## config.mk

```make
export PLATFORM = ihp-sg13g2
export DESIGN_NAME = fsm_seq_driver
export DESIGN_NICKNAME = d
export VERILOG_FILES = /design/src/rtl/fsm_seq_driver.sv
export SDC_FILE = /design/constraint.sdc
export NUM_CORES = 1
export LEC_CHECK = 0
export ABC_AREA = 1
export ABC_CLOCK_PERIOD_IN_PS = 1340
export BUFFER_PORTS_ARGS = -buffer_cell sg13g2_buf_2
export CAP_MARGIN = 20
export CELL_PAD_IN_SITES_DETAIL_PLACEMENT = 0
export CELL_PAD_IN_SITES_GLOBAL_PLACEMENT = 1
export CORE_UTILIZATION = 44
export CTS_BUF_LIST = sg13g2_buf_8
export DETAILED_ROUTE_END_ITERATION = 10
export PLACE_DENSITY_LB_ADDON = 0.1
export SETUP_SLACK_MARGIN = 0.2
export SLEW_MARGIN = 20
export SYNTH_ARGS = -nofsm -noshare
export SYNTH_HDL_FRONTEND = slang
export SYNTH_SLANG_ARGS = --single-unit
```

## constraint.sdc

```tcl
create_clock -name clk -period 1.34 [get_ports clk]
set_clock_uncertainty 0.05 [all_clocks]
set_input_delay 0.201 -clock clk [delete_from_list [all_inputs] [get_ports clk]]
set_output_delay 0.201 -clock clk [all_outputs]
set_load 0.02 [all_outputs]
```

## src/rtl/fsm_seq_driver.sv

```systemverilog
// Self-test initiator for the x/y -> z sequence responder: resets it, steers it to a target state, checks z.
// Optional build macro FSM_PATH_CHECK_EN also checks z_in against the expected intermediate state during each step.
module fsm_seq_driver #(
  parameter int RST_CYCLES = 1,
  parameter int CNT_W      = 8
) (
  input  logic             clk,
  input  logic             rst,
  input  logic             req,
  input  logic [1:0]       tgt,
  output logic             ready,
  output logic             fsm_rst,
  output logic             x,
  output logic             y,
  input  logic [2:0]       z_in,
  output logic             done,
  output logic             pass,
  output logic [2:0]       err_z,
  output logic [CNT_W-1:0] pass_cnt,
  output logic [CNT_W-1:0] fail_cnt
);

  typedef enum logic [1:0] {
    IDLE  = 2'd0,
    RSTS  = 2'd1,
    STEP  = 2'd2,
    CHECK = 2'd3
  } state_t;

  localparam int             RCW      = (RST_CYCLES > 1) ? $clog2(RST_CYCLES) : 1;
  localparam logic [RCW-1:0] RST_LAST = RCW'(RST_CYCLES - 1);
  localparam logic [CNT_W-1:0] CNT_MAX = {CNT_W{1'b1}};

  state_t           state_r;
  logic [RCW-1:0]   rst_cnt_r;
  logic [1:0]       step_r;
  logic [1:0]       tgt_r;
  logic             fail_r;
  logic             z_mis_s;
  logic             path_mis_s;

  // {x,y} driven during step k (0-based) of the sequence for target t
  function automatic logic [1:0] step_xy(input logic [1:0] t, input logic [1:0] k);
    logic [1:0] xy;
    xy = 2'b00;
    case (k)
      2'd0: xy = (t == 2'd0) ? 2'b11 : 2'b01;
      2'd1: xy = 2'b00;
      2'd2: begin
        case (t)
          2'd1:    xy = 2'b10;
          2'd3:    xy = 2'b11;
          default: xy = 2'b00;
        endcase
      end
      default: xy = 2'b00;
    endcase
    return xy;
  endfunction

  function automatic logic [1:0] last_step(input logic [1:0] t);
    return (t == 2'd0) ? 2'd0 : 2'd2;
  endfunction

  function automatic logic [2:0] final_code(input logic [1:0] t);
    logic [2:0] c;
    case (t)
      2'd0:    c = 3'b001;
      2'd1:    c = 3'b001;
      2'd2:    c = 3'b010;
      2'd3:    c = 3'b101;
      default: c = 3'b000;
    endcase
    return c;
  endfunction

  // Responder state before the edge that ends step k: S7, S10, then S5
  function automatic logic [2:0] path_code(input logic [1:0] k);
    return (k == 2'd2) ? 3'b001 : 3'b000;
  endfunction

  // Final-state and intermediate-state compares against the live z_in
  always_comb begin
    z_mis_s    = 1'b0;
    path_mis_s = 1'b0;
    if (z_in != final_code(tgt_r)) begin
      z_mis_s = 1'b1;
    end else begin
      z_mis_s = 1'b0;
    end
`ifdef FSM_PATH_CHECK_EN
    if (z_in != path_code(step_r)) begin
      path_mis_s = 1'b1;
    end else begin
      path_mis_s = 1'b0;
    end
`else
    path_mis_s = 1'b0;
`endif
  end

  // Sequencer FSM with registered outputs and result bookkeeping
  always_ff @(posedge clk or negedge rst) begin
    if (!rst) begin
      state_r   <= IDLE;
      rst_cnt_r <= '0;
      step_r    <= 2'd0;
      tgt_r     <= 2'd0;
      fail_r    <= 1'b0;
      ready     <= 1'b1;
      fsm_rst   <= 1'b0;
      x         <= 1'b0;
      y         <= 1'b0;
      done      <= 1'b0;
      pass      <= 1'b0;
      err_z     <= 3'b000;
      pass_cnt  <= '0;
      fail_cnt  <= '0;
    end else begin
      done <= 1'b0;
      case (state_r)
        IDLE: begin
          if (req) begin
            state_r   <= RSTS;
            ready     <= 1'b0;
            fsm_rst   <= 1'b1;
            tgt_r     <= tgt;
            rst_cnt_r <= '0;
            step_r    <= 2'd0;
            fail_r    <= 1'b0;
            err_z     <= 3'b000;
          end else begin
            ready <= 1'b1;
          end
        end
        RSTS: begin
          if (rst_cnt_r == RST_LAST) begin
            state_r  <= STEP;
            fsm_rst  <= 1'b0;
            step_r   <= 2'd0;
            {x, y}   <= step_xy(tgt_r, 2'd0);
          end else begin
            rst_cnt_r <= rst_cnt_r + {{(RCW-1){1'b0}}, 1'b1};
          end
        end
        STEP: begin
          // Only the first mismatch of a request is captured in err_z
          if (path_mis_s) begin
            fail_r <= 1'b1;
            if (!fail_r) begin
              err_z <= z_in;
            end
          end
          if (step_r == last_step(tgt_r)) begin
            state_r <= CHECK;
            x       <= 1'b0;
            y       <= 1'b0;
          end else begin
            step_r  <= step_r + 2'd1;
            {x, y}  <= step_xy(tgt_r, step_r + 2'd1);
          end
        end
        CHECK: begin
          state_r <= IDLE;
          ready   <= 1'b1;
          done    <= 1'b1;
          if (fail_r || z_mis_s) begin
            pass <= 1'b0;
            if (!fail_r) begin
              err_z <= z_in;
            end
            if (fail_cnt != CNT_MAX) begin
              fail_cnt <= fail_cnt + {{(CNT_W-1){1'b0}}, 1'b1};
            end
          end else begin
            pass <= 1'b1;
            if (pass_cnt != CNT_MAX) begin
              pass_cnt <= pass_cnt + {{(CNT_W-1){1'b0}}, 1'b1};
            end
          end
        end
        default: begin
          state_r <= IDLE;
          ready   <= 1'b1;
          fsm_rst <= 1'b0;
          x       <= 1'b0;
          y       <= 1'b0;
        end
      endcase
    end
  end

endmodule

```

* Word level (Yosys, flattened, before mapping) *
Cells that the tools add are included.

operators by class
  $add $sub $neg = 4
  equality and inequality tests = 16
  mux-type cells = 33
  bitwise operators = 1
  reduce and logical (&&, ||, !) cells = 17

operators by type and width
  cell                                           number
  adder 8 x 1 -> 8 bit, second input constant    2
  2-to-1 mux 2 bit                               8
  != test 8 bit, second input constant           2
  AND reduction 3 bit                            5
  2-to-1 mux 1 bit                               12
  == test 2 bit, second input constant           5
  != test 2 bit, second input constant           5
  case mux 1 bit (2 select lines)                5
  case mux 3 bit (3 select lines)                1
  case mux 2 bit (2 select lines)                2
  case mux 2 bit (4 select lines)                1
  logical NOT 2 bit                              3
  2-to-1 mux 3 bit                               2
  case mux 2 bit (3 select lines)                1
  case mux 3 bit (2 select lines)                1
  AND reduction 2 bit                            3
  nonzero test 2 bit                             3
  == test 2 x 1 -> 1 bit, second input constant  2
  AND reduction 4 bit                            1
  != test 3 bit                                  1
  nonzero test 3 bit                             1
  adder 2 x 1 -> 2 bit, second input constant    1
  == test 2 bit                                  1
  OR reduction 2 bit                             1
  other kinds (2)                                2

word-level totals
  register bits = 32
  bits of input ports = 8
  logic and storage cells = 84

* Depth between registers and ports, before layout *
Gate-level depths: netlist of the first run.

  depth in word-level cells = 7
  gate-level depth with buffers = 9
  gate-level depth less buffers = 9

* Worst setup path after synthesis of the first run *
OpenSTA, ideal clock, no wires.

  path type = register to register
  start point = register fail_cnt[0]
  end point = register fail_cnt[3]
  setup time = 117 ps
  arrival = 852 ps
  data required time = 1173 ps
  slack = 321 ps
  cell stages (with the launch flop) = 9
  buffers on the path = 0
  clock period less this slack = 1019 ps
  cells stage by stage = dfrbpq_1 -> nand2_2 -> nor2b_2 -> nand3_1 -> nor2_2 -> inv_2 -> nand2_2 -> nand2_1 -> nand2_1

between the ends
  cells in the longest elaborated chain, start to end = 2
  elaborated cells on any way between the ends = 3

ends and longest elaborated chain
  element                                                       RTL line  text
  from (decl)                                                   20        output logic [CNT_W-1:0] fail_cnt
  from (signal assigned)                                        173       fail_cnt <= fail_cnt + {{(CNT_W-1){1'b0}}, 1'b1};
  branches (longest 2 deep; another with adder 8 x 1 -> 8 bit)  n/a

Parallel ways; which one is timed is not known.
A chain may end at the register's enable or synchronous reset.

* Final worst setup path of the first run *
  start point = register pass_cnt[0]
  end point = register pass_cnt[0]

between the ends
  cells in the longest elaborated chain, start to end = 2
  elaborated cells on any way between the ends = 3

ends and longest elaborated chain
  element                                                       RTL line  text
  from (decl)                                                   19        output logic [CNT_W-1:0] pass_cnt,
  from (signal assigned)                                        178       pass_cnt <= pass_cnt + {{(CNT_W-1){1'b0}}, 1'b1};
  branches (longest 2 deep; another with adder 8 x 1 -> 8 bit)  n/a

Parallel ways; which one is timed is not known.

==> flow_summary.yaml, run 1 <==
run_status:
  status: "completed"
cells_and_area:
  area.growth.synth_to_final_pct: 21.7
  ratio_of_cells_with_drive_above_1_in_the_final_layout_pct: 27.6
  antenna_cell_count: 0
  final_common_cell: "nand2_1"
  mostFrequentLayoutCells: "nand2_1, buf_2, dfrbpq_1"
  num-nets-final: 252
route:
  routed_wl_mm: 4.98
  routed_wire_length_per_instance_um: 20.5
  drt-pass1-iter-count: 4
  initialDrtViolationCount: 37
  via_count: 1278
  detail-route-antenna-nets: 0
  drt_drc_violations_left: 0
  detail_routed_via_count_per_cell: 5.26
global_route:
  grt.metal3_usage_pct: 8.38
  grtUsageTotal_pct: 5.41
  vias_in_the_first_global_route: 1299
  grt_max_degree: 9
  global_route.overflow_total: 0
  grt_use_metal4_pct: 0
  top_usage_layer: "Metal2"
  grt_use_metal2_pct: 14.0
  first_pass_grt_wire_length_mm: 7.92
  antenna_found_initial: 0
power:
  total_power_mw: 3.41
  leakagePower_nw: 198
  vdd_ir_drop_max_mv: 10.7
  power_density_nw_per_um2: 976
yosys:
  synth_compound_gate_area_share_pct: 6.06
  netlist-cell-type-count: 22
  yosys_register_bits: 31
  postSynthCellCount: 189
  synth.net_count: 197
  combinational_family_with_the_most_area_after_synthesis: "simple AND/OR/NAND/NOR gates"
  yosys_warnings: 1
  synth_mux_area_share_pct: 0
  yosys.area_share.xor_xnor_pct: 6.57
  post_synth_and_or_nand_nor_area_fraction_pct: 29.9
  syn_area_per_cell_um2: 15.2
  syn-cell-area_um2: 2870
  synth.yosys.seq_area_share_pct: 52.9
timing:
  drv_fanout: 0
  timing.setup.tns_ns: 0
  period_share_pct: 78.2
  report.final.setup_viol: 0
  maxSlewHeadroom_pct: 90.7
  rsz0062_at_grt: "no"
  transition_time_at_the_pin_with_the_least_slew_margin_ns: 0.232
  maxSlewViolCount: 0
  clock.fmax_ghz: 0.954
  fin_ws_ns: 0.292
  report.final.hold_viol_count: 0
  hold_ws_ns: 0.168
  layout_min_cycle_time_ns: 1.05
cts:
  holdBufCountCts: 0
  ctsLongestPathBuffers: 2
  total_clock_sinks: 31
  cts-root-buf: "buf_8"
  clock_network_latency_to_the_later_pin_of_the_worst_skew_pair_ns: 0.17
  clock_tree_from_tritoncts: "done"
  cts-htree-levels: 3
  clkSlewWorstSetupHoldPaths_ns: 0.02
  numCtsBuffers: 9
setup_path:
  worst_path_dominant_cell_family: "simple AND/OR/NAND/NOR gates"
  critical_path_required_ns: 1.33
  critical_path.reg2reg.endpoint: "pass_cnt[0]$_DFFE_PN0P_"
  setup.reg_to_reg.worst_slack_ns: 0.29
  setup.worst_path.end_class: "flip-flop"
  timing.critical_path.slowest_stage_cell: "dfrbpq_1"
  path_class: "flip-flop to flip-flop"
  critical_path.max_stage_delay_ns: 0.23
  worstReg2RegStart: "pass_cnt[0]$_DFFE_PN0P_"
  cell_breakdown_of_the_critical_path: "nand2_2, nor3_2, nand2_2, nor2b_2, nor2_2, buf_8, xor2_1"
  worst_setup_path_start_kind: "flip-flop"
  path_buf_inv: 1
  worstPathArrival_ns: 1.04
  worst-r2r-cell-count: 7
  critPathMaxFanout: 7
  path_common_cell: "nand2_2"
place:
  pre_cts_slack_ns: 0.179
  placement.io_buffers: 32
  place_hpwl_mm: 3.78
  place_congestion: 0.485
min_path:
  min_path_type: "input port to flip-flop"
  worst_hold_end: "tgt_r[1]$_DFFE_PN0P_"
  worstHoldPathCells: 3
  min_from: "tgt[1]"
floorplanning:
  floorplan.core_area_um2: 6360
  die_w_um: 116
  placementRows: 21
  io-pin-count: 33
  tapcell.inserted: 0
  die_h_um: 116
  fp.dieArea_um2: 13400
  initial_core_util_pct: 45.1
run:
  maxCapViolations: 0
metal layers:
layer | up-vias | routed length, µm
Metal5 | - | 0
Metal4 | 0 | 38
Metal3 | 10 | 2090
Metal2 | 545 | 2850
Metal1 | 723 | -
sequential cells by signal, indices dropped and copies added, names as in the netlist:
| signal | count |
|---|---|
| done | 1 |
| err_z | 3 |
| fail_cnt | 8 |
| fsm_rst | 1 |
| pass | 1 |
| pass_cnt | 8 |
| ready | 1 |
| state_r | 2 |
| step_r | 2 |
| tgt_r | 2 |
| x | 1 |
| y | 1 |
final cells by class:
| type | count | area [µm²] |
|---|---|---|
| repair buffers | 45 | 401 |
| fillers | 361 | 2870 |
| inverters | 22 | 123 |
| flip-flops and latches | 31 | 1530 |
| multi-input cells | 135 | 1230 |
| clock buffers | 9 | 212 |
| clock inverters | 1 | 5.44 |
cell families after synthesis:
family,count (synthesis)
compound gates,17
xor+xnor,13
buf+inv,23
flops,31
simple gates,105
synth_stat cells:
cell / count / area (µm²)
a21o_1: 3 / 38.1
a21oi_1: 3 / 27.2
a21oi_2: 1 / 14.5
a22oi_1: 2 / 21.7
and3_1: 1 / 12.7
buf_1: 1 / 7.26
dfrbpq_1: 31 / 1520
inv_1: 20 / 109
inv_2: 2 / 14.5
nand2_1: 59 / 428
nand2_2: 9 / 98.0
nand2b_1: 1 / 9.07
nand3_1: 9 / 81.6
nand4_1: 1 / 10.9
nor2_1: 16 / 116
nor2_2: 4 / 43.5
nor2b_1: 2 / 18.1
nor2b_2: 2 / 25.4
nor3_2: 1 / 16.3
o21ai_1: 8 / 72.6
xnor2_1: 8 / 116
xor2_1: 5 / 72.6
how the worst max path moves through the flow:
stage                                  startpoint                       to  cells past startpoint
final                     pass_cnt[0]$_DFFE_PN0P_  pass_cnt[0]$_DFFE_PN0P_                      7
after global routing      fail_cnt[1]$_DFFE_PN0P_  fail_cnt[0]$_DFFE_PN0P_                      8
after CTS                 fail_cnt[0]$_DFFE_PN0P_  fail_cnt[5]$_DFFE_PN0P_                      8
after detailed placement                  z_in[1]  pass_cnt[0]$_DFFE_PN0P_                      8
after global placement                    z_in[2]  pass_cnt[0]$_DFFE_PN0P_                      6
after floorplan           fail_cnt[0]$_DFFE_PN0P_  fail_cnt[3]$_DFFE_PN0P_                      8
repair_timing:
item	CTS	global route
hold endpoints to repair	0	0
setup endpoints to repair	1	13
pin swaps	3	5
gates resized for setup	0	6
setup buffers	1	5
report_power, final:
| part | internal [mW] | total (mW) | switching (mW) |
|---|---|---|---|
| registers | 1.65 | 1.79 | 0.148 |
| logic | 0.344 | 0.861 | 0.517 |
| clock network | 0.493 | 0.758 | 0.265 |
| total | 2.48 | 3.41 | 0.930 |
worst min-delay path, delay by kind of cell:
family,cells,cell delay (ns)
buffers and inverters,1,0.06
AND/OR/NAND/NOR,1,0.06
AO/OA/AOI/OAI,1,0.04
per-stage QoR:
stage	area, µm²	cells	util (%)
final	3500	243	54.9
after global routing	3500	243	54.9
after floorplan	2870	189	-
after detailed placement	3210	227	50.4
after CTS	3450	238	54.2
after global placement	3210	227	50.4
Note: power is estimated with default switching activity, not from simulation.
==> run 2, diff against run 1 <==
--- a/config.mk
+++ b/config.mk
@@ -5,13 +5,13 @@
 export SDC_FILE = /design/constraint.sdc
 export NUM_CORES = 1
 export LEC_CHECK = 0
-export ABC_AREA = 1
-export ABC_CLOCK_PERIOD_IN_PS = 1340
+export ABC_AREA = 0
+export ABC_CLOCK_PERIOD_IN_PS = 930
 export BUFFER_PORTS_ARGS = -buffer_cell sg13g2_buf_2
 export CAP_MARGIN = 20
 export CELL_PAD_IN_SITES_DETAIL_PLACEMENT = 0
 export CELL_PAD_IN_SITES_GLOBAL_PLACEMENT = 1
-export CORE_UTILIZATION = 44
+export CORE_UTILIZATION = 41
 export CTS_BUF_LIST = sg13g2_buf_8
 export DETAILED_ROUTE_END_ITERATION = 10
 export PLACE_DENSITY_LB_ADDON = 0.1
==> constraint.sdc (replaced) <==
create_clock -name clk -period 0.93 [get_ports clk]
set_clock_uncertainty 0.05 [all_clocks]
set_input_delay 0.1395 -clock clk [delete_from_list [all_inputs] [get_ports clk]]
set_output_delay 0.1395 -clock clk [all_outputs]
set_load 0.02 [all_outputs]
==> flow_summary.yaml, run 2 <==
floorplanning:
  io-pin-count: 33
  tapcell.inserted: 0
  initial_core_util_pct: 43.0
  die_h_um: 118
  placementRows: 21
  fp.dieArea_um2: 13900
  floorplan.core_area_um2: 6550
  die_w_um: 118
cts:
  clkSlewWorstSetupHoldPaths_ns: 0.03
  numCtsBuffers: 9
  clock_network_latency_to_the_later_pin_of_the_worst_skew_pair_ns: 0.17
  clock_tree_from_tritoncts: "done"
  holdBufCountCts: 0
  cts-htree-levels: 3
  cts-root-buf: "buf_8"
  total_clock_sinks: 31
  ctsLongestPathBuffers: 2
setup_path:
  worst-r2r-cell-count: 6
  worst_setup_path_start_kind: "flip-flop"
  path_buf_inv: 1
  setup.reg_to_reg.worst_slack_ns: -0.17
  critPathMaxFanout: 7
  cell_breakdown_of_the_critical_path: "and2_1, a22oi_1, o21ai_1, buf_2, nand4_1, mux2_1"
  worstPathArrival_ns: 1.10
  worstReg2RegStart: "tgt_r[0]$_DFFE_PN0P_"
  critical_path.max_stage_delay_ns: 0.19
  timing.critical_path.slowest_stage_cell: "dfrbpq_2"
  setup.worst_path.end_class: "flip-flop"
  critical_path_required_ns: 0.93
  critical_path.reg2reg.endpoint: "pass_cnt[5]$_DFFE_PN0P_"
  path_class: "flip-flop to flip-flop"
  worst_path_dominant_cell_family: "simple AND/OR/NAND/NOR gates"
min_path:
  min_path_type: "input port to flip-flop"
  min_from: "tgt[1]"
  worstHoldPathCells: 3
  worst_hold_end: "tgt_r[1]$_DFFE_PN0P_"
place:
  place_hpwl_mm: 4.22
  place_congestion: 0.511
  post_dp_cell_area_um2: 3370
  placement.io_buffers: 32
  pre_cts_slack_ns: -0.240
yosys:
  synth.net_count: 169
  synth_top_area_share_pct: 53.9
  yosys.cell_count.top_type: "dfrbpq_1"
  yosys_register_bits: 31
  synth.yosys.seq_area_share_pct: 53.9
  syn_area_per_cell_um2: 17.5
  syn-cell-area_um2: 2820
  synth.cells.most_frequent: "dfrbpq_1, nand2_1, inv_1"
  yosys_warnings: 1
  yosys_most_used_dff: "dfrbpq_1"
  netlist-cell-type-count: 28
  postSynthCellCount: 161
  synth.largest_area_cell: "dfrbpq_1"
  netlist_top_cells_area: "dfrbpq_1, mux2_1, nand2_1, inv_1, o21ai_1"
timing:
  fin_ws_ns: -0.170
  transition_time_at_the_pin_with_the_least_slew_margin_ns: 0.188
  drv_fanout: 0
  rsz0062_at_grt: "yes"
  period_share_pct: 118
  clock.fmax_ghz: 0.909
  hold_ws_ns: 0.107
  report.final.hold_viol_count: 0
  maxSlewHeadroom_pct: 92.5
  maxSlewViolCount: 0
  report.final.setup_viol: 22
  layout_min_cycle_time_ns: 1.10
global_route:
  grtUsageTotal_pct: 6.25
  grt_max_degree: 9
  first_pass_grt_wire_length_mm: 9.45
  antenna_found_initial: 0
  vias_in_the_first_global_route: 1495
  global_route.overflow_total: 0
power:
  vdd_ir_drop_max_mv: 16.0
  leakagePower_nw: 175
  power_density_nw_per_um2: 1410
  total_power_mw: 6.18
route:
  routed-wl-metal3_mm: 2.63
  drt_drc_violations_left: 0
  drt-pass1-iter-count: 4
  routed_wl_mm: 6.06
  detail-route-antenna-nets: 0
  routed_wire_length_per_instance_um: 23.3
  detail_routed_via_count_per_cell: 5.52
  initialDrtViolationCount: 56
  metal4RoutedLength_um: 33
  via_count: 1436
  wl_metal2_mm: 3.40
cells_and_area:
  num-nets-final: 264
  final_common_cell: "buf_8"
  ratio_of_cells_with_drive_above_1_in_the_final_layout_pct: 41.2
  area.growth.synth_to_final_pct: 55.1
  mostFrequentLayoutCells: "buf_8, buf_1, buf_2"
  final_area_um2: 4370
  reg_top3: "fail_cnt: 8 flops, pass_cnt: 8 flops, err_z: 3 flops"
  antenna_cell_count: 0
run_status:
  failed_checks: "negative setup slack"
  status: "finished, violations left"
run:
  maxCapViolations: 0
run 2: changes by cell type after synthesis, sizes merged, moves of 4 or more:
cell,change
inv,-4
mux2,+14
nand2,-47
nand4,+4
nor2,-13
nor3,+7
xnor2,-7
run 2: kinds of logic after synthesis:
kind of cell | share of synthesized area, %
AO/OA/AOI/OAI | 9.97
buffers and inverters | 5.41
multiplexers | 9.01
XOR/XNOR | 2.57
flip-flops | 53.9
AND/OR/NAND/NOR | 19.2
run 2: worst min-delay path: stages:
cell,delay (ns)
buf_2,0.06
nand2_1,0.04
o21ai_1,0.05
run 2: stage by stage:
stage                     util, %  instances  setup TNS (ns)
after floorplan                 -        161          -0.791
after global placement       51.4        229           -2.74
after detailed placement     51.4        229           -3.90
after CTS                    63.4        256           -2.59
after global routing         66.7        260           -4.05
final                        66.7        260           -2.59
run 2: worst max path at each step:
stage / cells after the start / from / slack, ns / end
floorplan: 7 / tgt_r[0]$_DFFE_PN0P_ / -0.1 / pass_cnt[6]$_DFFE_PN0P_
finish: 6 / tgt_r[0]$_DFFE_PN0P_ / -0.17 / pass_cnt[5]$_DFFE_PN0P_
CTS: 6 / tgt_r[0]$_DFFE_PN0P_ / -0.17 / pass_cnt[6]$_DFFE_PN0P_
detailed placement: 7 / z_in[1] / -0.24 / pass_cnt[6]$_DFFE_PN0P_
global placement: 7 / z_in[1] / -0.20 / fail_cnt[6]$_DFFE_PN0P_
global route: 6 / tgt_r[0]$_DFFE_PN0P_ / -0.24 / pass_cnt[6]$_DFFE_PN0P_
run 2: routing by layer:
layer	part of all wire, %	track usage [%]	vias up
Metal3	43	9.77	10
Metal2	56	16.0	650
Metal5	0	0	-
Metal4	0.54	0	0
Metal1	-	-	776
run 2: timing repair:
| item | 4_1_cts | 5_1_grt |
|---|---|---|
| resized for setup | 63 | 24 |
| pin swaps | 23 | 2 |
| setup buffers | 12 | 4 |
| setup endpoints to repair | 42 | 41 |
| endpoints found under the hold margin | 0 | 0 |
run 2: final cells by class:
class | instances | area [µm²]
multi-input combinational | 108 | 1240
sequential | 31 | 1550
clock inverter | 6 | 32.7
timing repair buffer | 88 | 1230
clock buffer | 9 | 212
fill | 329 | 2180
inverter | 18 | 111
run 2: where the power goes:
part / switching, mW / internal, mW / total (mW)
clock network: 0.402 / 0.728 / 1.13
registers: 0.225 / 2.46 / 2.69
logic: 1.01 / 1.35 / 2.37
total: 1.64 / 4.54 / 6.18
==> run 3, diff against run 2 <==
--- a/config.mk
+++ b/config.mk
@@ -7,13 +7,13 @@
 export LEC_CHECK = 0
 export ABC_AREA = 0
 export ABC_CLOCK_PERIOD_IN_PS = 930
-export BUFFER_PORTS_ARGS = -buffer_cell sg13g2_buf_2
 export CAP_MARGIN = 20
 export CELL_PAD_IN_SITES_DETAIL_PLACEMENT = 0
 export CELL_PAD_IN_SITES_GLOBAL_PLACEMENT = 1
-export CORE_UTILIZATION = 41
+export CORE_UTILIZATION = 45
 export CTS_BUF_LIST = sg13g2_buf_8
 export DETAILED_ROUTE_END_ITERATION = 10
+export DONT_BUFFER_PORTS = 1
 export PLACE_DENSITY_LB_ADDON = 0.1
 export SETUP_SLACK_MARGIN = 0.2
 export SLEW_MARGIN = 20
==> flow_summary.yaml, run 3 (synthesized netlist as in run 2, its figures left out) <==
floorplanning:
  initial_core_util_pct: 47.4
  fp.dieArea_um2: 13000
  floorplan.core_area_um2: 5950
  die_h_um: 114
  io-pin-count: 33
  placementRows: 20
  tapcell.inserted: 0
  die_w_um: 114
route:
  drt_drc_violations_left: 0
  routed_wl_mm: 5.14
  detail_routed_via_count_per_cell: 5.76
  wl_metal2_mm: 2.80
  detail-route-antenna-nets: 0
  via_count: 1273
  drt-pass1-iter-count: 4
  initialDrtViolationCount: 47
  routed_wire_length_per_instance_um: 23.2
  metal4RoutedLength_um: 63
  routed-wl-metal3_mm: 2.27
cells_and_area:
  area.growth.synth_to_final_pct: 26.7
  mostFrequentLayoutCells: "buf_1, inv_1, dfrbpq_1"
  layoutNonFillerInstCount: 221
  final_area_um2: 3570
  final_core_utilization_pct: 60.0
  num-nets-final: 224
  final_common_cell: "buf_1"
  ratio_of_cells_with_drive_above_1_in_the_final_layout_pct: 27.6
  reg_top3: "fail_cnt: 8 flops, pass_cnt: 8 flops, err_z: 3 flops"
  antenna_cell_count: 0
cts:
  total_clock_sinks: 31
  clock_tree_from_tritoncts: "done"
  ctsLongestPathBuffers: 2
  clkSlewWorstSetupHoldPaths_ns: 0.03
  numCtsBuffers: 9
  holdBufCountCts: 0
  cts-htree-levels: 3
  clock_network_latency_to_the_later_pin_of_the_worst_skew_pair_ns: 0.17
  cts-root-buf: "buf_8"
place:
  pre_cts_slack_ns: -0.150
  place_congestion: 0.497
  dp.cells: 195
  placement.io_buffers: 0
  place_hpwl_mm: 3.66
  post_dp_cell_area_um2: 3080
timing:
  drv_fanout: 0
  report.final.setup_viol: 21
  maxSlewViolCount: 0
  timing.setup.tns_ns: -1.63
  report.final.hold_viol_count: 0
  fin_ws_ns: -0.121
  hold_ws_ns: 0.0202
  maxSlewHeadroom_pct: 93.3
  transition_time_at_the_pin_with_the_least_slew_margin_ns: 0.167
  rsz0062_at_grt: "yes"
  layout_min_cycle_time_ns: 1.05
  clock.fmax_ghz: 0.952
  period_share_pct: 113
power:
  seq_power_share_pct: 50.5
  total_power_mw: 5.43
  internal_mw: 3.96
  switching_power_mw: 1.46
  vdd_ir_drop_max_mv: 8.46
  power_switching_share_pct: 27.0
  power_frac_comb_pct: 28.7
  power_density_nw_per_um2: 1520
  leakagePower_nw: 169
  clock_power_share_pct: 20.9
global_route:
  global_route.overflow_total: 0
  antenna_found_initial: 0
  vias_in_the_first_global_route: 1319
  grtUsageTotal_pct: 5.98
  first_pass_grt_wire_length_mm: 8.32
  grt_max_degree: 32
run:
  maxCapViolations: 0
run_status:
  status: "finished, violations left"
  failed_checks: "negative setup slack"
setup_path:
  critical_path_required_ns: 0.93
  critical_path.max_stage_delay_ns: 0.19
  cell_breakdown_of_the_critical_path: "and2_1, a22oi_1, o21ai_1, buf_2, buf_1, nand3_1, mux2_1"
  worst_setup_path_start_kind: "flip-flop"
  timing.critical_path.slowest_stage_cell: "dfrbpq_2"
  setup.worst_path.end_class: "flip-flop"
  worst-r2r-cell-count: 7
  critPathMaxFanout: 7
  worstPathArrival_ns: 1.05
  path_class: "flip-flop to flip-flop"
min_path:
  min_path_type: "input port to async pin"
## run 3: final timing paths
kind / slack [ns] / to / from
max in group asynchronous: 0.77 / fail_cnt[2]$_DFFE_PN0P_ / rst
worst min-delay path: 0.02 / pass_cnt[2]$_DFFE_PN0P_ / rst
worst max register to register: -0.12 / pass_cnt[1]$_DFFE_PN0P_ / tgt_r[0]$_DFFE_PN0P_
min in group clk: 0.02 / tgt_r[1]$_DFFE_PN0P_ / tgt[1]
worst max-delay path: -0.12 / pass_cnt[1]$_DFFE_PN0P_ / tgt_r[0]$_DFFE_PN0P_
worst min register to register: 0.26 / ready$_DFFE_PN1P_ / ready$_DFFE_PN1P_
## run 3: final cells by class
class,instances,area (µm²)
clock buffer,9,212
multi-input combinational,108,1210
fill,326,2380
timing repair buffer,48,470
inverter,18,107
clock inverter,7,38.1
sequential,31,1530
## run 3: power by group through the flow
stage                     clock, mW  sequential [mW]  combinational, mW
final                          1.13             2.74               1.56
after global routing           1.21             2.78               1.72
after CTS                      1.15             2.74               1.53
after detailed placement          0             2.74               1.25
after global placement            0             2.73               1.22
after floorplan                   0             2.83              0.733
## run 3: critical path, delay by kind of cell (launching register included)
| family | cells | cell delay (ns) |
|---|---|---|
| compound gates | 2 | 0.16 |
| simple gates | 2 | 0.17 |
| buf+inv | 2 | 0.22 |
| mux | 1 | 0.14 |
| flops | 1 | 0.19 |
## run 3: per-layer routing
layer	GRT usage, %	share of wire, %	up-vias
Metal4	0	1.2	0
Metal1	-	-	691
Metal5	0	0	-
Metal3	9.33	44	16
Metal2	15.3	55	566
## run 3: what timing repair did
| action | 4_1_cts | 5_1_grt |
|---|---|---|
| gates resized for setup | 28 | 13 |
| pin swaps | 9 | 6 |
| setup endpoints to repair | 33 | 40 |
| setup buffers | 9 | 1 |
